The PDK used here is IHP SG13G2 with a modified .lib file: the timing, capacitance and power values were changed, while the .lef, .gds and wire RC files are unchanged. All results below are for the modified .lib, and differ from what the original PDK gives.

`src/rtl/spgd_sequencer.sv`:
```
// spgd_sequencer: SPGD iteration sequencer (J+ measure -> J- measure -> U update -> RNG perturb).
// Optional ADC_DONE watchdog is built when SPGD_SEQ_ADC_TIMEOUT_EN is defined.
module spgd_sequencer #(
  parameter int COUNT_WIDTH = 32,
  parameter int ITER_WIDTH  = 32,
  parameter int ADC_TIME    = 1036,
  parameter int MATH_TIME   = 10,
  parameter int UPDATE_TIME = 40,
  parameter int RNG_TIME    = 100,
  parameter int TIMEOUT     = 4096
) (
  input  logic                   i_adc_clk,
  input  logic                   i_rst_n,
  input  logic                   i_fsm_en,
  input  logic                   i_mode,
  input  logic                   i_ext_trig,
  input  logic                   i_adc_done,
  input  logic [COUNT_WIDTH-1:0] i_j_time,
  input  logic [ITER_WIDTH-1:0]  i_iter_limit,
  output logic                   o_adc_en,
  output logic                   o_reg_rst,
  output logic                   o_rng_clk,
  output logic                   o_j_p_wrt,
  output logic                   o_j_m_wrt,
  output logic                   o_u_wrt,
  output logic                   o_delta_u_wrt,
  output logic [1:0]             o_dac_sel,
  output logic [3:0]             o_fsm_state,
  output logic [ITER_WIDTH-1:0]  o_iter_count,
  output logic                   o_done,
  output logic                   o_err
);

  localparam int DW = COUNT_WIDTH + 2;

  typedef enum logic [3:0] {
    S_STOP   = 4'd0,  S_WAIT_A = 4'd1,  S_ADC_A = 4'd2,  S_MATH_A = 4'd3,
    S_JP_WR  = 4'd4,  S_WAIT_B = 4'd5,  S_ADC_B = 4'd6,  S_MATH_B = 4'd7,
    S_JM_WR  = 4'd8,  S_MATH_C = 4'd9,  S_U_WR  = 4'd10, S_RNG    = 4'd11,
    S_DU_WR  = 4'd12, S_WAIT_C = 4'd13, S_DONE  = 4'd14, S_ERR    = 4'd15
  } state_t;

  state_t                  r_state;
  state_t                  w_next;
  logic [COUNT_WIDTH-1:0]  r_cnt;
  logic [COUNT_WIDTH-1:0]  w_load;
  logic                    w_cnt_zero;
  logic                    r_ext;
  logic [2:0]              r_sync;
  logic                    r_edge;
  logic [ITER_WIDTH-1:0]   r_iter;
  logic [ITER_WIDTH-1:0]   w_iter_inc;
  logic signed [DW-1:0]    w_j_ext;
  logic signed [DW-1:0]    w_dur_a;
  logic signed [DW-1:0]    w_dur_b;
  logic signed [DW-1:0]    w_dur_c;
  logic                    r_adc_en;
  logic                    r_reg_rst;
  logic                    r_rng_clk;
  logic                    r_j_p_wrt;
  logic                    r_j_m_wrt;
  logic                    r_u_wrt;
  logic                    r_du_wrt;
  logic [1:0]              r_dac_sel;
  logic                    r_done;

  // Duration N -> counter preload N-1, clamped so N lands in [1, 2^COUNT_WIDTH].
  function automatic logic [COUNT_WIDTH-1:0] f_load(input logic signed [DW-1:0] dur);
    logic signed [DW-1:0] v;
    v = dur - DW'(1);
    if (v[DW-1])                     return '0;
    else if (|v[DW-2:COUNT_WIDTH])   return '1;
    else                             return v[COUNT_WIDTH-1:0];
  endfunction

  assign w_j_ext    = $signed({2'b00, i_j_time});
  assign w_dur_a    = w_j_ext - DW'(ADC_TIME);
  assign w_dur_b    = w_j_ext - DW'(ADC_TIME) - DW'(UPDATE_TIME);
  assign w_dur_c    = (w_j_ext <<< 1) - DW'(RNG_TIME);
  assign w_cnt_zero = (r_cnt == '0);
  assign w_iter_inc = r_iter + ITER_WIDTH'(1);

  always_comb begin
    w_next = r_state;
    case (r_state)
      S_STOP:   w_next = S_WAIT_A;
      S_WAIT_A: if (r_ext ? r_edge : w_cnt_zero) w_next = S_ADC_A;
      S_ADC_A: begin
        if (i_adc_done) w_next = S_MATH_A;
`ifdef SPGD_SEQ_ADC_TIMEOUT_EN
        else if (w_cnt_zero) w_next = S_ERR;
`endif
      end
      S_MATH_A: if (w_cnt_zero) w_next = S_JP_WR;
      S_JP_WR:  w_next = S_WAIT_B;
      S_WAIT_B: if (r_ext ? r_edge : w_cnt_zero) w_next = S_ADC_B;
      S_ADC_B: begin
        if (i_adc_done) w_next = S_MATH_B;
`ifdef SPGD_SEQ_ADC_TIMEOUT_EN
        else if (w_cnt_zero) w_next = S_ERR;
`endif
      end
      S_MATH_B: if (w_cnt_zero) w_next = S_JM_WR;
      S_JM_WR:  w_next = S_MATH_C;
      S_MATH_C: if (w_cnt_zero) w_next = S_U_WR;
      S_U_WR:   w_next = S_RNG;
      S_RNG:    if (w_cnt_zero) w_next = S_DU_WR;
      S_DU_WR:  w_next = ((i_iter_limit != '0) && (w_iter_inc == i_iter_limit)) ? S_DONE : S_WAIT_C;
      S_WAIT_C: if (w_cnt_zero) w_next = S_WAIT_A;
      S_DONE:   w_next = S_DONE;
      S_ERR:    w_next = S_ERR;
      default:  w_next = S_STOP;
    endcase
    if (!i_fsm_en) w_next = S_STOP;
  end

  always_comb begin
    w_load = '0;
    case (w_next)
      S_WAIT_A:         w_load = i_mode ? '0 : f_load(w_dur_a);
      S_WAIT_B:         w_load = i_mode ? '0 : f_load(w_dur_b);
      S_WAIT_C:         w_load = i_mode ? '0 : f_load(w_dur_c);
      S_ADC_A, S_ADC_B: w_load = COUNT_WIDTH'(TIMEOUT - 1);
      S_MATH_A, S_MATH_B: w_load = COUNT_WIDTH'(MATH_TIME - 1);
      S_MATH_C:         w_load = COUNT_WIDTH'(UPDATE_TIME - 1);
      S_RNG:            w_load = COUNT_WIDTH'(RNG_TIME - 1);
      default:          w_load = '0;
    endcase
  end

  always_ff @(posedge i_adc_clk or negedge i_rst_n) begin
    if (!i_rst_n) begin
      r_state <= S_STOP;
      r_cnt   <= '0;
      r_ext   <= 1'b0;
      r_sync  <= '0;
      r_edge  <= 1'b0;
      r_iter  <= '0;
    end else begin
      r_state <= w_next;
      r_sync  <= {r_sync[1:0], i_ext_trig};
      // Registered edge: a WAIT exits 3 cycles after the trigger is first sampled.
      r_edge  <= r_sync[1] & ~r_sync[2];
      if (w_next != r_state) r_cnt <= w_load;
      else if (!w_cnt_zero)  r_cnt <= r_cnt - COUNT_WIDTH'(1);
      if ((w_next != r_state) && (w_next inside {S_WAIT_A, S_WAIT_B, S_WAIT_C}))
        r_ext <= i_mode;
      if (w_next == S_STOP)       r_iter <= '0;
      else if (r_state == S_DU_WR) r_iter <= w_iter_inc;
    end
  end

  always_ff @(posedge i_adc_clk or negedge i_rst_n) begin
    if (!i_rst_n) begin
      r_adc_en  <= 1'b0;
      r_reg_rst <= 1'b1;
      r_rng_clk <= 1'b0;
      r_j_p_wrt <= 1'b0;
      r_j_m_wrt <= 1'b0;
      r_u_wrt   <= 1'b0;
      r_du_wrt  <= 1'b0;
      r_dac_sel <= 2'b00;
      r_done    <= 1'b0;
    end else begin
      r_adc_en  <= w_next inside {S_ADC_A, S_MATH_A, S_JP_WR, S_ADC_B, S_MATH_B, S_JM_WR};
      r_reg_rst <= (w_next == S_STOP);
      r_rng_clk <= ((r_state == S_RNG) && (w_next == S_RNG)) ? ~r_rng_clk : 1'b0;
      r_j_p_wrt <= (w_next == S_JP_WR);
      r_j_m_wrt <= (w_next == S_JM_WR);
      r_u_wrt   <= (w_next == S_U_WR);
      r_du_wrt  <= (w_next == S_DU_WR);
      r_done    <= (w_next == S_DONE);
      if (w_next inside {[S_WAIT_A:S_JP_WR]})      r_dac_sel <= 2'b01;
      else if (w_next inside {[S_WAIT_B:S_U_WR]})  r_dac_sel <= 2'b10;
      else if (w_next inside {[S_RNG:S_WAIT_C]})   r_dac_sel <= 2'b11;
      else                                         r_dac_sel <= 2'b00;
    end
  end

`ifdef SPGD_SEQ_ADC_TIMEOUT_EN
  logic r_err;
  always_ff @(posedge i_adc_clk or negedge i_rst_n) begin
    if (!i_rst_n) r_err <= 1'b0;
    else          r_err <= (w_next == S_ERR);
  end
  assign o_err = r_err;
`else
  assign o_err = 1'b0;
`endif

  assign o_adc_en      = r_adc_en;
  assign o_reg_rst     = r_reg_rst;
  assign o_rng_clk     = r_rng_clk;
  assign o_j_p_wrt     = r_j_p_wrt;
  assign o_j_m_wrt     = r_j_m_wrt;
  assign o_u_wrt       = r_u_wrt;
  assign o_delta_u_wrt = r_du_wrt;
  assign o_dac_sel     = r_dac_sel;
  assign o_fsm_state   = r_state;
  assign o_iter_count  = r_iter;
  assign o_done        = r_done;

endmodule
```
`config.mk`:
```
export PLATFORM = ihp-sg13g2
export DESIGN_NAME = spgd_sequencer
export DESIGN_NICKNAME = d
export VERILOG_FILES = /design/src/rtl/spgd_sequencer.sv
export SDC_FILE = /design/constraint.sdc
export NUM_CORES = 1
export LEC_CHECK = 0
export ABC_AREA = 0
export BUFFER_PORTS_ARGS = -buffer_cell sg13g2_buf_2
export CAP_MARGIN = 20
export CORE_UTILIZATION = 55
export DETAILED_ROUTE_END_ITERATION = 10
export GPL_TIMING_DRIVEN = 0
export LIB_FILES = /design/modified/sg13g2_stdcell_typ_1p20V_25C.lib
export PLACE_DENSITY = 0.79
export REMOVE_ABC_BUFFERS = 1
export SKIP_LAST_GASP = 1
export SYNTH_ARGS = -nofsm -noshare
export SYNTH_HDL_FRONTEND = slang
export SYNTH_SLANG_ARGS = --single-unit
```
`constraint.sdc`:
```
create_clock -name i_adc_clk -period 1.55 [get_ports i_adc_clk]
set_input_delay 0.155 -clock i_adc_clk [delete_from_list [all_inputs] [get_ports i_adc_clk]]
set_output_delay 0.155 -clock i_adc_clk [all_outputs]
set_load 0.01 [all_outputs]
```
`ihp-sg13g2_excerpts/config.mk`:
```
# Some lines of ihp-sg13g2/config.mk
# A value set with ?= is a default, which the design's own settings replace.
export DONT_USE_CELLS += \
sg13g2_lgcp_1 \
sg13g2_sighold \
sg13g2_slgcp_1 \
sg13g2_dfrbp_2
export MIN_ROUTING_LAYER    ?= Metal2
export MAX_ROUTING_LAYER    ?= Metal5
```
`ihp-sg13g2_excerpts/tech.lef`:
```
# Some lines of ihp-sg13g2/lef/sg13g2_tech.lef
LAYER Metal1
  TYPE ROUTING ;
  DIRECTION HORIZONTAL ;
  PITCH 0.42 ;
  WIDTH 0.16 ;
END Metal1
LAYER Metal2
  TYPE ROUTING ;
  DIRECTION VERTICAL ;
  PITCH 0.48 ;
  WIDTH 0.20 ;
END Metal2
LAYER Metal3
  TYPE ROUTING ;
  DIRECTION HORIZONTAL ;
  PITCH 0.42 ;
  WIDTH 0.20 ;
END Metal3
LAYER Metal4
  TYPE ROUTING ;
  DIRECTION VERTICAL ;
  PITCH 0.48 ;
  WIDTH 0.20 ;
END Metal4
LAYER Metal5
  TYPE ROUTING ;
  DIRECTION HORIZONTAL ;
  PITCH 0.42 ;
  WIDTH 0.20 ;
END Metal5
# Some lines of ihp-sg13g2/lef/sg13g2_stdcell.lef
SITE CoreSite
  CLASS CORE ;
  SIZE 0.48 BY 3.78 ;
END CoreSite
```
`ihp-sg13g2_excerpts/setRC.tcl`:
```
# Some lines of ihp-sg13g2/setRC.tcl
# kohm/um and pF/um, for estimates until the routed wires are extracted.
set_layer_rc -layer Metal2 -resistance 2.53519E-03 -capacitance 1.69121E-04
set_layer_rc -layer Metal3 -resistance 1.54329E-03 -capacitance 1.82832E-04
set_layer_rc -layer Metal4 -resistance 6.31424E-04 -capacitance 1.66454E-04
set_layer_rc -layer Metal5 -resistance 6.84051E-04 -capacitance 8.57431E-05
set_wire_rc -signal -resistance 2.07259E-03 -capacitance 1.73072E-04
set_wire_rc -clock -resistance 2.48603E-03 -capacitance 1.44812E-04
```
`ihp-sg13g2_excerpts/modified/cells.lib`:
```
/* modified .lib: these are not the original PDK's values */
/* An excerpt, not the whole library; the values are the modified ones that the flow read. It holds,
   for a selection of cell families, the type with the most instances after synthesis of the first
   run. It also covers part of the worst setup path after layout of the first run. Some of that
   path's arcs have their delay table, with only the index points near the path's slews and loads.
   Where several tables fit an arc's edges, the slowest sets its delay; tables that set no delay on
   this path are left out. The other tables are samples, cut to their first index points. Other
   cells, attributes and tables are omitted. */
/* /design/modified/sg13g2_stdcell_typ_1p20V_25C.lib (modified) */
library (sg13g2_stdcell_typ_1p20V_25C) {
  delay_model : table_lookup;
  capacitive_load_unit (1,pf);
  leakage_power_unit : "1pW";
  time_unit : "1ns";
  voltage_unit : "1V";
  nom_voltage : 1.2;
  power_lut_template (POWER_7x7ds1) {
    variable_1 : input_transition_time;
    variable_2 : total_output_net_capacitance;
  }
  lu_table_template (TIMING_DELAY_7x7ds1) {
    variable_1 : input_net_transition;
    variable_2 : total_output_net_capacitance;
  }
  power_lut_template (passive_POWER_7x1ds1) {
    variable_1 : input_transition_time;
  }
  cell (sg13g2_a21oi_1) {
    area : 9.072;
    cell_leakage_power : 49.2251;
    pin (Y) {
      direction : "output";
      function : "!((A1*A2)+B1)";
      max_capacitance : 0.3;
    }
    pin (A1) {
      direction : "input";
      capacitance : 0.00400851;
    }
    pin (A2) {
      direction : "input";
      capacitance : 0.00405582;
    }
    pin (B1) {
      direction : "input";
      capacitance : 0.00382813;
    }
  }
  cell (sg13g2_a22oi_1) {
    area : 10.8486;
    pin (Y) {
      direction : "output";
      function : "!((A1*A2)+(B1*B2))";
      max_capacitance : 0.3;
      timing () {
        related_pin : "B2";
        timing_sense : negative_unate;
        timing_type : combinational;
        when : "(A1 * !A2)";
        cell_fall (TIMING_DELAY_7x7ds1) {
          index_1 ("0.0966, 0.174, 0.3294");
          index_2 ("0.001, 0.0234, 0.039");
          values ( \
            "0.0341147, 0.0971388, 0.13403", \
            "0.0422819, 0.11772, 0.156948", \
            "0.0533416, 0.14994, 0.195788" \
          );
        }
      }
    }
    pin (A1) {
      direction : "input";
      capacitance : 0.0041278;
    }
    pin (A2) {
      direction : "input";
      capacitance : 0.00411727;
    }
    pin (B1) {
      direction : "input";
      capacitance : 0.00404037;
    }
    pin (B2) {
      direction : "input";
      capacitance : 0.00401047;
    }
  }
  cell (sg13g2_and2_1) {
    area : 9.072;
    cell_leakage_power : 97.7031;
    pin (X) {
      direction : "output";
      function : "(A*B)";
      max_capacitance : 0.3;
      timing () {
        related_pin : "A";
        timing_sense : positive_unate;
        timing_type : combinational;
        cell_rise (TIMING_DELAY_7x7ds1) {
          index_1 ("0.0186, 0.0966");
          index_2 ("0.001, 0.0234, 0.039");
          values ( \
            "0.0384525, 0.0783476, 0.103695", \
            "0.0571226, 0.0975821, 0.122886" \
          );
        }
      }
    }
    pin (A) {
      direction : "input";
      capacitance : 0.0029748;
    }
    pin (B) {
      direction : "input";
      capacitance : 0.00296726;
    }
  }
  cell (sg13g2_buf_1) {
    area : 7.2576;
    cell_leakage_power : 52.9522;
    pin (X) {
      direction : "output";
      function : "A";
      max_capacitance : 0.3;
      timing () {
        related_pin : "A";
        timing_sense : positive_unate;
        timing_type : combinational;
        cell_rise (TIMING_DELAY_7x7ds1) {
          index_1 ("0.0186, 0.0966, 0.174");
          index_2 ("0.001, 0.0234, 0.039, 0.0648");
          values ( \
            "0.0372757, 0.0864863, 0.119168, 0.173114", \
            "0.0622307, 0.111921, 0.144656, 0.198517", \
            "0.077841, 0.128084, 0.160757, 0.214709" \
          );
        }
      }
    }
    pin (A) {
      direction : "input";
      capacitance : 0.00226339;
    }
  }
  cell (sg13g2_dfrbpq_1) {
    area : 48.9888;
    cell_leakage_power : 367.572;
    pin (Q) {
      direction : "output";
      function : "IQ";
      max_capacitance : 0.3;
      timing () {
        related_pin : "CLK";
        timing_sense : non_unate;
        timing_type : rising_edge;
        cell_rise (TIMING_DELAY_7x7ds1) {
          index_1 ("0.0186, 0.0966");
          index_2 ("0.001, 0.0234, 0.039");
          values ( \
            "0.0875347, 0.124071, 0.148328", \
            "0.108574, 0.145433, 0.169755" \
          );
        }
      }
    }
    pin (CLK) {
      direction : "input";
      capacitance : 0.00310204;
      internal_power () {
        rise_power (passive_POWER_7x1ds1) {
          index_1 ("0.0186, 0.0966");
          values ( \
            "0.0104945, 0.0101275" \
          );
        }
      }
    }
    pin (D) {
      direction : "input";
      capacitance : 0.00158997;
    }
    pin (RESET_B) {
      direction : "input";
      capacitance : 0.00569706;
    }
    ff (IQ,IQN) {
      clear : "RESET_B'";
      clocked_on : "CLK";
      next_state : "D";
    }
  }
  cell (sg13g2_inv_1) {
    area : 5.4432;
    cell_leakage_power : 28.3514;
    pin (Y) {
      direction : "output";
      function : "!(A)";
      max_capacitance : 0.3;
      timing () {
        related_pin : "A";
        timing_sense : negative_unate;
        timing_type : combinational;
        cell_rise (TIMING_DELAY_7x7ds1) {
          index_1 ("0.0186, 0.0966, 0.174");
          index_2 ("0.001, 0.0234, 0.039");
          values ( \
            "0.0199478, 0.08235, 0.124293", \
            "0.0386384, 0.123558, 0.167172", \
            "0.0479755, 0.156199, 0.2049" \
          );
        }
      }
    }
    pin (A) {
      direction : "input";
      capacitance : 0.00361299;
    }
  }
  cell (sg13g2_mux2_1) {
    area : 18.144;
    cell_leakage_power : 128.096;
    pin (X) {
      direction : "output";
      function : "(!S*A0)+(S*A1)";
      max_capacitance : 0.3;
      timing () {
        related_pin : "A0";
        timing_sense : positive_unate;
        timing_type : combinational;
        cell_rise (TIMING_DELAY_7x7ds1) {
          index_1 ("0.0186, 0.0966");
          index_2 ("0.001, 0.0234, 0.039");
          values ( \
            "0.068431, 0.1296, 0.168049", \
            "0.0991918, 0.160649, 0.199182" \
          );
        }
      }
    }
    pin (A0) {
      direction : "input";
      capacitance : 0.0035591;
    }
    pin (A1) {
      direction : "input";
      capacitance : 0.0036923;
    }
    pin (S) {
      direction : "input";
      capacitance : 0.0064644;
    }
  }
  cell (sg13g2_nand2_1) {
    area : 7.2576;
    cell_leakage_power : 38.1854;
    pin (Y) {
      direction : "output";
      function : "!(A*B)";
      max_capacitance : 0.3;
      timing () {
        related_pin : "B";
        timing_sense : negative_unate;
        timing_type : combinational;
        cell_fall (TIMING_DELAY_7x7ds1) {
          index_1 ("0.0186, 0.0966, 0.174");
          index_2 ("0.001, 0.0234");
          values ( \
            "0.0262957, 0.0961313", \
            "0.0447708, 0.123795", \
            "0.0554784, 0.147269" \
          );
        }
      }
    }
    pin (A) {
      direction : "input";
      capacitance : 0.00346312;
    }
    pin (B) {
      direction : "input";
      capacitance : 0.00357374;
    }
  }
  cell (sg13g2_nor2_1) {
    area : 7.2576;
    cell_leakage_power : 38.1448;
    pin (Y) {
      direction : "output";
      function : "!(A+B)";
      max_capacitance : 0.3;
      internal_power () {
        related_pin : "B";
        rise_power (POWER_7x7ds1) {
          index_1 ("0.0186, 0.0966");
          index_2 ("0.001, 0.0234");
          values ( \
            "0.00148145, 0.00175854", \
            "0.00142613, 0.00159055" \
          );
        }
      }
    }
    pin (A) {
      direction : "input";
      capacitance : 0.00407451;
    }
    pin (B) {
      direction : "input";
      capacitance : 0.00391154;
    }
  }
  cell (sg13g2_nor3_2) {
    area : 16.3296;
    pin (Y) {
      direction : "output";
      function : "!(A+B+C)";
      max_capacitance : 0.6;
      timing () {
        related_pin : "A";
        timing_sense : negative_unate;
        timing_type : combinational;
        cell_fall (TIMING_DELAY_7x7ds1) {
          index_1 ("0.0186, 0.0966");
          index_2 ("0.001, 0.0468");
          values ( \
            "0.0165517, 0.0510771", \
            "0.0356665, 0.0808114" \
          );
        }
      }
    }
    pin (A) {
      direction : "input";
      capacitance : 0.00771798;
    }
    pin (B) {
      direction : "input";
      capacitance : 0.00770741;
    }
    pin (C) {
      direction : "input";
      capacitance : 0.00746628;
    }
  }
  cell (sg13g2_o21ai_1) {
    area : 9.072;
    cell_leakage_power : 111.443;
    pin (Y) {
      direction : "output";
      function : "!((A1+A2)*B1)";
      max_capacitance : 0.3;
      timing () {
        related_pin : "A2";
        timing_sense : negative_unate;
        timing_type : combinational;
        cell_fall (TIMING_DELAY_7x7ds1) {
          index_1 ("0.0186, 0.0966");
          index_2 ("0.001, 0.0234");
          values ( \
            "0.0302782, 0.102928", \
            "0.0481755, 0.129931" \
          );
        }
      }
    }
    pin (A1) {
      direction : "input";
      capacitance : 0.00316926;
    }
    pin (A2) {
      direction : "input";
      capacitance : 0.00314016;
    }
    pin (B1) {
      direction : "input";
      capacitance : 0.00301705;
    }
  }
  cell (sg13g2_or2_1) {
    area : 9.072;
    cell_leakage_power : 88.4691;
    pin (X) {
      direction : "output";
      function : "(A+B)";
      max_capacitance : 0.3;
      timing () {
        related_pin : "A";
        timing_sense : positive_unate;
        timing_type : combinational;
        cell_rise (TIMING_DELAY_7x7ds1) {
          index_1 ("0.0186, 0.0966, 0.174");
          index_2 ("0.001, 0.0234, 0.039");
          values ( \
            "0.0462207, 0.10032, 0.135935", \
            "0.0766949, 0.131223, 0.166881", \
            "0.0963475, 0.151588, 0.187213" \
          );
        }
      }
    }
    pin (A) {
      direction : "input";
      capacitance : 0.00308594;
    }
    pin (B) {
      direction : "input";
      capacitance : 0.0028714;
    }
  }
  cell (sg13g2_tielo) {
    area : 7.2576;
    cell_leakage_power : 50.3278;
    pin (L_LO) {
      direction : "output";
      function : "0";
    }
  }
  cell (sg13g2_xnor2_1) {
    area : 14.5152;
    cell_leakage_power : 116.86;
    pin (Y) {
      direction : "output";
      function : "!(A^B)";
      max_capacitance : 0.3;
      timing () {
        related_pin : "A";
        timing_sense : non_unate;
        timing_type : combinational;
        cell_rise (TIMING_DELAY_7x7ds1) {
          index_1 ("0.0186, 0.0966");
          index_2 ("0.001, 0.0234");
          values ( \
            "0.0402531, 0.137947", \
            "0.060634, 0.161751" \
          );
        }
      }
      internal_power () {
        related_pin : "B";
        rise_power (POWER_7x7ds1) {
          index_1 ("0.0186, 0.0966, 0.174");
          index_2 ("0.001, 0.0234");
          values ( \
            "0.00628418, 0.00625806", \
            "0.0060178, 0.00614234", \
            "0.00602221, 0.00615336" \
          );
        }
      }
    }
    pin (A) {
      direction : "input";
      capacitance : 0.00668993;
    }
    pin (B) {
      direction : "input";
      capacitance : 0.00605509;
    }
  }
}
```
# results with the modified .lib
# The excerpt's cells in the synthesized netlist of the first run
[synth_cell_usage]
columns = ["lib_cell", "count", "area_um2"]
rows = [
  ["nor2_1", 122, 885.4],
  ["o21ai_1", 97, 880.0],
  ["nand2_1", 89, 645.9],
  ["dfrbpq_1", 83, 4066.1],
  ["buf_1", 74, 537.1],
  ["xnor2_1", 72, 1045.1],
  ["a21oi_1", 63, 571.5],
  ["inv_1", 42, 228.6],
  ["a22oi_1", 37, 401.4],
  ["and2_1", 37, 335.7],
  ["or2_1", 25, 226.8],
  ["mux2_1", 16, 290.3],
  ["nor3_2", 3, 49.0],
  ["tielo", 1, 7.3],
  ["types not in the excerpt (21)", 416, 4670.3],
  ["total", 1177, 14840.4],
]

# Cell delays on the worst setup path of the routed design of the first run
# With extracted wires. A load is pins plus wire; the timer also models wire resistance, so a delay can differ from the table's value at that load.
[layout_path_start]
kind = "reg-to-reg"
launch_clock_arrival_ns = 0.2141
[layout_path_arcs]
columns = ["lib_cell", "arc", "edges", "wire_delay_in_ns", "input_slew_ns", "fanout", "load_cap_pF", "cell_delay_ns"]
rows = [
  ["dfrbpq_1", "CLK->Q", "rise->rise", 0.0000, 0.0202, 1, 0.0090, 0.1009],
  ["buf_1", "A->X", "rise->rise", 0.0002, 0.0259, 6, 0.0383, 0.1198],
  ["buf_1", "A->X", "rise->rise", 0.0007, 0.1211, 8, 0.0511, 0.1748],
  ["nand2_1", "B->Y", "rise->fall", 0.0005, 0.1595, 3, 0.0192, 0.1262],
  ["nor2_1", "B->Y", "fall->rise", 0.0002, 0.1061, 1, 0.0115, 0.0812],
  ["nand4_1", "D->Y", "rise->fall", 0.0002, 0.0758, 1, 0.0064, 0.1093],
  ["buf_2", "A->X", "fall->fall", 0.0001, 0.0802, 3, 0.0178, 0.0843],
  ["a221oi_1", "B1->Y", "fall->rise", 0.0004, 0.0305, 2, 0.0214, 0.1608],
  ["nand2b_2", "A_N->Y", "rise->rise", 0.0004, 0.1830, 3, 0.0196, 0.1235],
  ["nor3_2", "A->Y", "rise->fall", 0.0003, 0.0567, 2, 0.0071, 0.0312],
  ["buf_2", "A->X", "fall->fall", 0.0000, 0.0215, 2, 0.0200, 0.0656],
  ["buf_4", "A->X", "fall->fall", 0.0005, 0.0317, 4, 0.0289, 0.0659],
  ["nor2_2", "A->Y", "fall->rise", 0.0005, 0.0269, 4, 0.0258, 0.0731],
  ["o21ai_1", "A2->Y", "rise->fall", 0.0004, 0.0756, 1, 0.0050, 0.0576],
  ["a221oi_1", "A1->Y", "fall->rise", 0.0000, 0.0459, 1, 0.0147, 0.1365],
  ["a22oi_1", "B2->Y", "rise->fall", 0.0003, 0.1374, 1, 0.0024, 0.0427],
]
[layout_path_end]
arrival_time_ns = 1.7723
t_required_ns = 1.6989
setup_slack_ns = -0.0734

# results with the modified .lib
==> impl_metrics.csv, run 1 <==
group,metric,value,unit
routing,via_per_inst,6.928,
grt,grt_max_degree,17,
cells_and_area,fin_util,0.6814,
worst_setup_path,r2r-start,"o_fsm_state[1]$_DFF_PN0_",
logic_synthesis,synth_seq_cells,83,
logic_synthesis,yosys.area.top_type,"dfrbpq_1",
clocking,clk_pin_slew_worst_paths,0.02,ns
floorplan,die_w,199.3,µm
routing,detail_route.iter0.violations,873,
worst_setup_path,critical_path_buf_inv_count,5,
clocking,clock_sinks,83,
sta,fin_tns_setup,-0.4707,ns
logic_synthesis,yosysTopAreaCellShare,0.2740,
clocking,clockRootBuffer,"buf_8",
grt,antenna_found_initial,0,
sta,setup_viol,14,
sta,drv_slew,0,
worst_setup_path,worst-r2r-setup-slack,-0.07,ns
sta,fin_skew,0.005929,ns
logic_synthesis,avgSynthCellArea,12.61,µm²
logic_synthesis,ys_seq_area_frac,0.2740,
placed_design,hpwl,28370,µm
routing,dr.pass1.iters,5,
worst_setup_path,slowest_stage,"buf_1",
routing,drtAntennaViolNets,0,
floorplan,dieArea,39710,µm²
floorplan,core,26600,µm²
worst_setup_path,critPathLaunchType,"flop",
placed_design,io_buffers,115,
placed_design,pre_cts_ws,-0.7168,ns
cells_and_area,diodes,0,
grt,grt.total_usage,0.1214,
power,irDropWorstVdd,11.87,mV
worst_setup_path,end_kind,"flop",
sta,fmax,616.0,MHz
logic_synthesis,syn_area,14840,µm²
routing,via_count,9810,
power,pwr_density_cell,389.8,nW/µm²
min_path,min_path_cells,2,
clocking,clkLatencyLatePin,0.22,ns
clocking,cts_buffers,17,
sta,slew_headroom,0.8957,
cells_and_area,fillers,1288,
logic_synthesis,yosys_warnings,1,
cells_and_area,multi_input_area,9867,µm²
worst_setup_path,path_cells,"buf_1, buf_1, nand2_1, nor2_1, nand4_1, buf_2, a221oi_1, nand2b_2, nor3_2, buf_2, buf_4, nor2_2, o21ai_1, a221oi_1, a22oi_1",
routing,wl_per_cell,27.67,µm
clocking,cts_buffer_depth,2,
clocking,htreeDepth,4,
floorplan,design.portCount,117,
job,max_cap_violations,0,
sta,grt_setup_unrepaired,"yes",
placed_design,gp_congestion,0.4962,
routing,routed_wl,39180,µm
min_path,min_to,"r_ext$_DFFE_PN0P_",
cells_and_area,layout-drive-gt1-share,0.1801,
cells_and_area,register_area,4090,µm²
floorplan,rows,43,
min_path,hold_path_class,"primary input to flop",
cells_and_area,finalNetCount,1475,
sta,period_needed,1.623,ns
grt,grt_overflow,0,
cells_and_area,area_growth,22.15,%
sta,worstMarginPinSlew,0.2616,ns
sta,hold_viol,0,
power,total_leakage_power,490.0,nW
logic_synthesis,syn_inst,1177,
floorplan,dieHeight,199.3,µm
min_path,min-delay-start,"i_mode",
run_status,failed_checks,"max-fanout violations, negative setup slack",
run_status,outcome,"finished with violations",
routing,drc_errors,0,
sta,fin_ws,-0.07336,ns
sta,fin_crit_sh,1.047,
sta,drv_fanout,1,
worst_setup_path,reg2reg_to,"r_cnt[8]$_DFFE_PN0P_",
worst_setup_path,critPathArrivalTime,1.77,ns
worst_setup_path,crit_type,"flop to flop",
grt,grt_pass1_vias,8748,
logic_synthesis,yosysUniqueCellTypes,35,
worst_setup_path,max_stage_delay,0.17,ns
clocking,cts_tree,"built",
logic_synthesis,yosys-top-cells-area,"dfrbpq_1, xnor2_1, nor2_1",
worst_setup_path,worstPathMaxFanout,8,
floorplan,start_util,0.5579,
floorplan,taps,0,
grt,grt_pass1_wl,56950,µm
worst_setup_path,worstPathRequired,1.70,ns
worst_setup_path,critPathTopFamily,"simple AND/OR/NAND/NOR gates",
worst_setup_path,ff2ff_path_depth,15,
cell type report:
cell class	instances	share of cell area
Multi-Input combinational cell	942	0.5442
Timing Repair Buffer	318	0.1718
Tie cell	1	0.0004003
Clock inverter	13	0.003903
Inverter	42	0.01271
Sequential cell	83	0.2256
Clock buffer	17	0.04133
per-stage QoR:
step	hold slack, ns	power [W]	cell area (µm²)	cells
finish	0.1053	0.007068	18130	1416
CTS	0.08544	0.006911	17180	1350
global route	0.07662	0.007358	18130	1416
floorplan	0.1019	0.004411	13930	1068
global placement	0.1026	0.004809	14980	1183
detailed placement	0.1022	0.004880	15540	1261
cells by family after synthesis:
logic type	Yosys count	share of synthesized area
DFF	83	0.2740
other	1	0.0004890
xor gates and xnor gates	112	0.1095
buffers and inverters	151	0.07654
muxes	17	0.02213
AOI/OAI and AO/OA	245	0.1691
and+or+nand+nor	568	0.3482
cell usage after synthesis, drive strengths merged:
master / count
o21ai: 97
nand2b: 26
nor2b: 28
or4: 11
buf: 109
a221oi: 21
mux2: 16
inv: 42
nor2: 122
or3: 12
a21oi: 68
dfrbpq: 83
nor4: 42
xnor2: 72
a21o: 22
and2: 37
xor2: 40
a22oi: 37
nor3: 47
or2: 25
and4: 6
mux4: 1
nand4: 37
nand2: 90
and3: 11
tielo: 1
nand3b: 9
nand3: 65
worst register-to-register path, stage by stage, from the launching register on:
cell and delay [ns]:
dfrbpq_1 0.10, buf_1 0.12, buf_1 0.18, nand2_1 0.13, nor2_1 0.08, nand4_1 0.11
buf_2 0.08, a221oi_1 0.16, nand2b_2 0.12, nor3_2 0.03, buf_2 0.07, buf_4 0.07
nor2_2 0.07, o21ai_1 0.06, a221oi_1 0.14, a22oi_1 0.04
report_power, final:
group          internal (W)  switching (W)
clock network       0.00115       0.000754
logic              0.000723        0.00100
registers           0.00322       0.000216
total               0.00509        0.00197
flip-flops by register name, summed over array words and instances (netlist names), 2 cells and up:
| name | flops |
|---|---|
| o_iter_count | 32 |
| r_cnt | 32 |
| o_fsm_state | 4 |
| r_sync | 3 |
| o_dac_sel | 2 |
routing by layer:
| layer | global-route usage | up-vias | routed length, µm |
|---|---|---|---|
| Metal1 | - | 4651 | - |
| Metal5 | 0 | - | 58 |
| Metal3 | 0.1842 | 657 | 16780 |
| Metal4 | 0.002686 | 13 | 3721 |
| Metal2 | 0.3126 | 4489 | 18620 |
timing repair:
item,4_1_cts,5_1_grt
setup buffers,61,72
endpoints found under the hold margin,1,0
hold buffers,1,0
resized for setup,66,70
pin swaps,35,54
endpoints found under the setup margin,46,41
placed cells by master, fill, tap and decap left out, drive strengths merged:
master	synthesis	routed
nand2b	26	26
inv	42	55
mux4	1	1
or3	12	12
a21o	22	22
a221oi	21	21
nor2	122	122
nand4	37	37
or2	25	25
tielo	1	1
or4	11	11
a21oi	68	68
nor3	47	47
and4	6	6
xnor2	72	72
nand3	65	65
dlygate4sd3	0	1
and3	11	11
a22oi	37	37
nor4	42	42
mux2	16	16
and2	37	37
nand2	90	90
xor2	40	40
dfrbpq	83	83
buf	109	334
o21ai	97	97
nor2b	28	28
nand3b	9	9
how the worst max path moves through the flow:
stage,endpoint,from,cells past startpoint,slack [ns]
floorplan,r_cnt[11]$_DFFE_PN0P_,r_cnt[0]$_DFFE_PN0P_,9,-0.65
global placement,r_cnt[11]$_DFFE_PN0P_,r_cnt[0]$_DFFE_PN0P_,9,-1.26
detailed placement,r_cnt[8]$_DFFE_PN0P_,i_j_time[10],15,-0.72
CTS,r_cnt[13]$_DFFE_PN0P_,r_cnt[3]$_DFFE_PN0P_,13,-0.02
global route,r_cnt[13]$_DFFE_PN0P_,o_fsm_state[1]$_DFF_PN0_,15,-0.19
finish,r_cnt[8]$_DFFE_PN0P_,o_fsm_state[1]$_DFF_PN0_,15,-0.07
(Power assumes the default switching activity.)
==> run 2, diff against run 1 <==
--- a/config.mk
+++ b/config.mk
@@ -7,13 +7,14 @@
 export LEC_CHECK = 0
 export ABC_AREA = 0
 export BUFFER_PORTS_ARGS = -buffer_cell sg13g2_buf_2
-export CAP_MARGIN = 20
+export CAP_MARGIN = 0
 export CORE_UTILIZATION = 55
 export DETAILED_ROUTE_END_ITERATION = 10
 export GPL_TIMING_DRIVEN = 0
 export LIB_FILES = /design/modified/sg13g2_stdcell_typ_1p20V_25C.lib
 export PLACE_DENSITY = 0.79
 export REMOVE_ABC_BUFFERS = 1
+export SKIP_CTS_REPAIR_TIMING = 1
 export SKIP_LAST_GASP = 1
 export SYNTH_ARGS = -nofsm -noshare
 export SYNTH_HDL_FRONTEND = slang
# results with the modified .lib
==> impl_metrics.csv, run 2 (synthesized netlist as in run 1, its figures left out) <==
group,metric,value,unit
grt,grt_pass1_vias,8475,
worst_setup_path,max_stage_delay,0.19,ns
grt,grt.total_usage,0.1169,
sta,drv_slew,0,
cells_and_area,fillers,1330,
clocking,clk_pin_slew_worst_paths,0.02,ns
worst_setup_path,ff2ff_path_depth,16,
min_path,min_path_cells,0,
worst_setup_path,slowest_stage,"or4_1",
clocking,cts_buffers,17,
sta,fmax,616.9,MHz
sta,slew_headroom,0.8556,
worst_setup_path,critPathTopFamily,"simple AND/OR/NAND/NOR gates",
clocking,htreeDepth,4,
power,pwr_density_cell,391.7,nW/µm²
routing,routed_wl,38180,µm
worst_setup_path,reg2reg_to,"r_cnt[5]$_DFFE_PN0P_",
job,max_cap_violations,0,
clocking,clock_sinks,83,
cells_and_area,final_common_cell,"buf_2",
routing,wl_per_cell,27.19,µm
floorplan,start_util,0.5579,
power,total_leakage_power,494.9,nW
floorplan,taps,0,
sta,fin_ws,-0.07103,ns
sta,drv_fanout,1,
cells_and_area,layout_common_cells,"buf_2, buf_1, nor2_1, o21ai_1, nand2_1",
sta,period_needed,1.621,ns
grt,antenna_found_initial,0,
sta,fin_skew,0.005031,ns
worst_setup_path,end_kind,"flop",
cells_and_area,finalNetCount,1463,
worst_setup_path,crit_type,"flop to flop",
floorplan,rows,43,
sta,hold_viol,0,
routing,via_count,9636,
floorplan,dieHeight,199.3,µm
routing,via_per_inst,6.863,
sta,grt_setup_unrepaired,"yes",
worst_setup_path,critPathArrivalTime,1.77,ns
run_status,failed_checks,"max-fanout violations, negative setup slack",
routing,drc_errors,0,
worst_setup_path,critical_path_buf_inv_count,6,
clocking,clkLatencyLatePin,0.22,ns
power,irDropWorstVdd,12.16,mV
min_path,hold_path_class,"flop to flop",
clocking,clockRootBuffer,"buf_8",
worst_setup_path,r2r-start,"r_cnt[3]$_DFFE_PN0P_",
clocking,cts_buffer_depth,2,
cells_and_area,area_growth,20.84,%
run_status,outcome,"finished with violations",
floorplan,design.portCount,117,
worst_setup_path,worst-r2r-setup-slack,-0.07,ns
routing,dr.pass1.iters,5,
cells_and_area,fin_util,0.6741,
placed_design,hpwl,28370,µm
sta,worstMarginPinSlew,0.3621,ns
worst_setup_path,worstPathRequired,1.69,ns
sta,setup_viol,14,
clocking,cts_tree,"built",
cells_and_area,layout-drive-gt1-share,0.1802,
placed_design,pre_cts_ws,-0.7168,ns
worst_setup_path,worstPathMaxFanout,6,
grt,grt_pass1_wl,54810,µm
placed_design,gp_congestion,0.4962,
floorplan,core,26600,µm²
placed_design,io_buffers,115,
floorplan,die_w,199.3,µm
min_path,min-delay-start,"r_sync[0]$_DFF_PN0_",
sta,fin_crit_sh,1.046,
cells_and_area,diodes,0,
worst_setup_path,path_cells,"or4_1, buf_8, nor4_2, nand4_1, buf_2, a221oi_1, buf_2, nand3b_1, nor3_2, buf_2, buf_8, buf_8, nand2_2, a221oi_1, a221oi_1, a22oi_1",
grt,grt_max_degree,17,
floorplan,dieArea,39710,µm²
worst_setup_path,critPathLaunchType,"flop",
grt,grt_overflow,0,
routing,detail_route.iter0.violations,736,
routing,drtAntennaViolNets,0,
min_path,min_to,"r_sync[1]$_DFF_PN0_",
run 2: metrics by stage:
step	hold WS (ns)	instances	instance area (µm²)	power [W]	setup TNS, ns
global placement	0.1026	1183	14980	0.004809	-39.47
floorplan	0.1019	1068	13930	0.004411	-17.36
global route	0.08828	1404	17940	0.007316	-2.636
CTS	-0.02446	1291	16360	0.006817	-22.56
detailed placement	0.1022	1261	15540	0.004880	-22.48
finish	0.1018	1404	17940	0.007025	-0.5301
run 2: final cells by class:
class                           count  area, µm²  share of cell area
Inverter                           42      230.4             0.01285
Tie cell                            1      7.258           0.0004047
Multi-Input combinational cell    942       9839              0.5486
Sequential cell                    83       4090              0.2280
Timing Repair Buffer              306       2948              0.1644
Clock inverter                     13      70.76            0.003945
Clock buffer                       17      749.3             0.04178
run 2: routing by layer:
| metal | wire [µm] | vias to the layer above | GRT usage |
|---|---|---|---|
| Metal4 | 3442 | 20 | 0.0004476 |
| Metal5 | 96 | - | 0 |
| Metal3 | 16470 | 567 | 0.1803 |
| Metal2 | 18180 | 4424 | 0.2994 |
| Metal1 | - | 4625 | - |
run 2: worst max path at each step:
stage	startpoint	to	slack, ns	depth (start not counted)
after floorplan	r_cnt[0]$_DFFE_PN0P_	r_cnt[11]$_DFFE_PN0P_	-0.65	9
after global placement	r_cnt[0]$_DFFE_PN0P_	r_cnt[11]$_DFFE_PN0P_	-1.26	9
after detailed placement	i_j_time[10]	r_cnt[8]$_DFFE_PN0P_	-0.72	15
after CTS	r_cnt[0]$_DFFE_PN0P_	r_cnt[17]$_DFFE_PN0P_	-0.72	12
after global routing	r_cnt[1]$_DFFE_PN0P_	r_cnt[7]$_DFFE_PN0P_	-0.14	16
final	r_cnt[3]$_DFFE_PN0P_	r_cnt[5]$_DFFE_PN0P_	-0.07	16
run 2: power breakdown:
part	total, W	internal (W)	switching, W
Clock	0.00191	0.00115	0.000762
Combinational	0.00168	0.000699	0.000985
Sequential	0.00343	0.00322	0.000208
==> run 3, diff against run 2 <==
--- a/config.mk
+++ b/config.mk
@@ -8,12 +8,14 @@
 export ABC_AREA = 0
 export BUFFER_PORTS_ARGS = -buffer_cell sg13g2_buf_2
 export CAP_MARGIN = 0
+export CORE_MARGIN = 18
 export CORE_UTILIZATION = 55
 export DETAILED_ROUTE_END_ITERATION = 10
 export GPL_TIMING_DRIVEN = 0
 export LIB_FILES = /design/modified/sg13g2_stdcell_typ_1p20V_25C.lib
 export PLACE_DENSITY = 0.79
 export REMOVE_ABC_BUFFERS = 1
+export SETUP_SLACK_MARGIN = 0.5
 export SKIP_CTS_REPAIR_TIMING = 1
 export SKIP_LAST_GASP = 1
 export SYNTH_ARGS = -nofsm -noshare
# results with the modified .lib
==> impl_metrics.csv, run 3 (synthesized netlist as in run 1, its figures left out) <==
group,metric,value,unit
power,irDropWorstVdd,14.38,mV
cells_and_area,area_growth,24.85,%
cells_and_area,final_common_cell,"buf_2",
run_status,outcome,"finished with violations",
clocking,cts_buffer_depth,2,
sta,slew_headroom,0.8974,
clocking,clk_pin_slew_worst_paths,0.02,ns
floorplan,dieHeight,200.3,µm
routing,via_per_inst,6.891,
clocking,cts_buffers,17,
cells_and_area,fin_cells,1430,
cells_and_area,finalNetCount,1489,
sta,drv_slew,0,
floorplan,start_util,0.5579,
clocking,clkLatencyLatePin,0.22,ns
job,max_cap_violations,0,
worst_setup_path,reg2reg_to,"r_cnt[13]$_DFFE_PN0P_",
routing,wl_per_cell,27.79,µm
clocking,cts_tree,"built",
worst_setup_path,ff2ff_path_depth,13,
sta,fin_skew,0.008844,ns
placed_design,place_area,15570,µm²
cells_and_area,layout_common_cells,"buf_2, buf_1, nor2_1, o21ai_1, nand2_1",
placed_design,pre_cts_ws,-0.7035,ns
worst_setup_path,worstPathMaxFanout,7,
placed_design,hpwl,28330,µm
routing,routed_wl,39740,µm
floorplan,taps,0,
worst_setup_path,worst-r2r-setup-slack,-0.06,ns
routing,wl_metal2,19300,µm
routing,drtAntennaViolNets,0,
routing,metal4_length,3698,µm
cells_and_area,diodes,0,
routing,detail_route.iter0.violations,815,
min_path,hold_path_class,"primary input to flop",
sta,fin_crit_sh,1.039,
clocking,clockRootBuffer,"buf_8",
clocking,clock_sinks,83,
clocking,htreeDepth,4,
floorplan,core,26600,µm²
sta,grt_setup_unrepaired,"yes",
placed_design,io_buffers,115,
cells_and_area,layout-drive-gt1-share,0.2133,
sta,period_needed,1.610,ns
worst_setup_path,r2r-start,"r_cnt[9]$_DFFE_PN0P_",
worst_setup_path,crit_end,"r_cnt[13]$_DFFE_PN0P_",
grt,grt_pass1_vias,8489,
grt,grt_max_degree,17,
grt,antenna_found_initial,0,
sta,worstMarginPinSlew,0.2572,ns
grt,grt.total_usage,0.1142,
sta,setup_viol,16,
worst_setup_path,critPathLaunchType,"flop",
worst_setup_path,crit_type,"flop to flop",
worst_setup_path,critPathLaunch,"r_cnt[9]$_DFFE_PN0P_",
sta,fmax,621.0,MHz
cells_and_area,stdcell_area,18530,µm²
grt,grt_pass1_wl,54140,µm
sta,drv_fanout,1,
routing,dr.pass1.iters,4,
placed_design,gp_congestion,0.4962,
worst_setup_path,end_kind,"flop",
routing,drc_errors,0,
routing,wl_metal3,16690,µm
sta,hold_viol,0,
power,total_leakage_power,476.1,nW
worst_setup_path,worstPathRequired,1.69,ns
cells_and_area,fillers,1239,
floorplan,rows,43,
routing,via_count,9854,
floorplan,die_w,200.3,µm
run_status,failed_checks,"max-fanout violations, negative setup slack",
placed_design,dp_cells,1264,
floorplan,design.portCount,117,
worst_setup_path,critPathArrivalTime,1.75,ns
power,power,0.007117,W
power,pwr_density_cell,384.1,nW/µm²
floorplan,dieArea,40110,µm²
grt,grt_overflow,0,
sta,fin_ws,-0.06037,ns
## run 3: layer usage
metal / part of all wire / vias up / global-route usage
Metal5: 0.0015 / - / 0
Metal3: 0.42 / 621 / 0.1779
Metal2: 0.49 / 4544 / 0.2878
Metal1: - / 4682 / -
Metal4: 0.093 / 7 / 0.002767
## run 3: worst min-delay path by stage
stage / from / endpoint / depth (start not counted)
floorplan: r_sync[0]$_DFF_PN0_ / r_sync[1]$_DFF_PN0_ / 0
global placement: r_sync[0]$_DFF_PN0_ / r_sync[1]$_DFF_PN0_ / 0
detailed placement: r_sync[0]$_DFF_PN0_ / r_sync[1]$_DFF_PN0_ / 0
CTS: i_ext_trig / r_sync[0]$_DFF_PN0_ / 1
global route: i_mode / r_ext$_DFFE_PN0P_ / 2
finish: i_mode / r_ext$_DFFE_PN0P_ / 2
## run 3: final cells by class
class	instances	area, µm²	share of cell area
sequential	83	4097	0.2211
tie	1	7.258	0.0003917
inverter	42	234.1	0.01263
clock inverter	13	70.76	0.003819
multi-input combinational	942	10020	0.5405
timing repair buffer	332	3357	0.1811
clock buffer	17	749.3	0.04044
## run 3: critical path, stage by stage, from the launching register on
cell and delay, ns:
dfrbpq_2 0.10, or4_1 0.21, or4_1 0.24, or4_1 0.19, a22oi_1 0.10, a221oi_1 0.11, buf_2 0.09, and3_1 0.05
buf_8 0.06, buf_16 0.05, a22oi_1 0.09, nand3_1 0.08, a221oi_1 0.12, a21oi_1 0.04
## run 3: report_power, final
part           switching (W)  total, W  internal, W
sequential          0.000210   0.00344      0.00323
clock               0.000754   0.00190      0.00115
combinational        0.00103   0.00177     0.000739
## run 3: through the flow
stage	setup TNS [ns]	util	hold slack [ns]
CTS	-22.06	0.6159	-0.03013
global route	-2.720	0.6965	0.08683
global placement	-39.84	0.5630	0.1028
detailed placement	-21.17	0.5851	0.1030
finish	-0.5615	0.6965	0.1057
floorplan	-17.36	-	0.1019
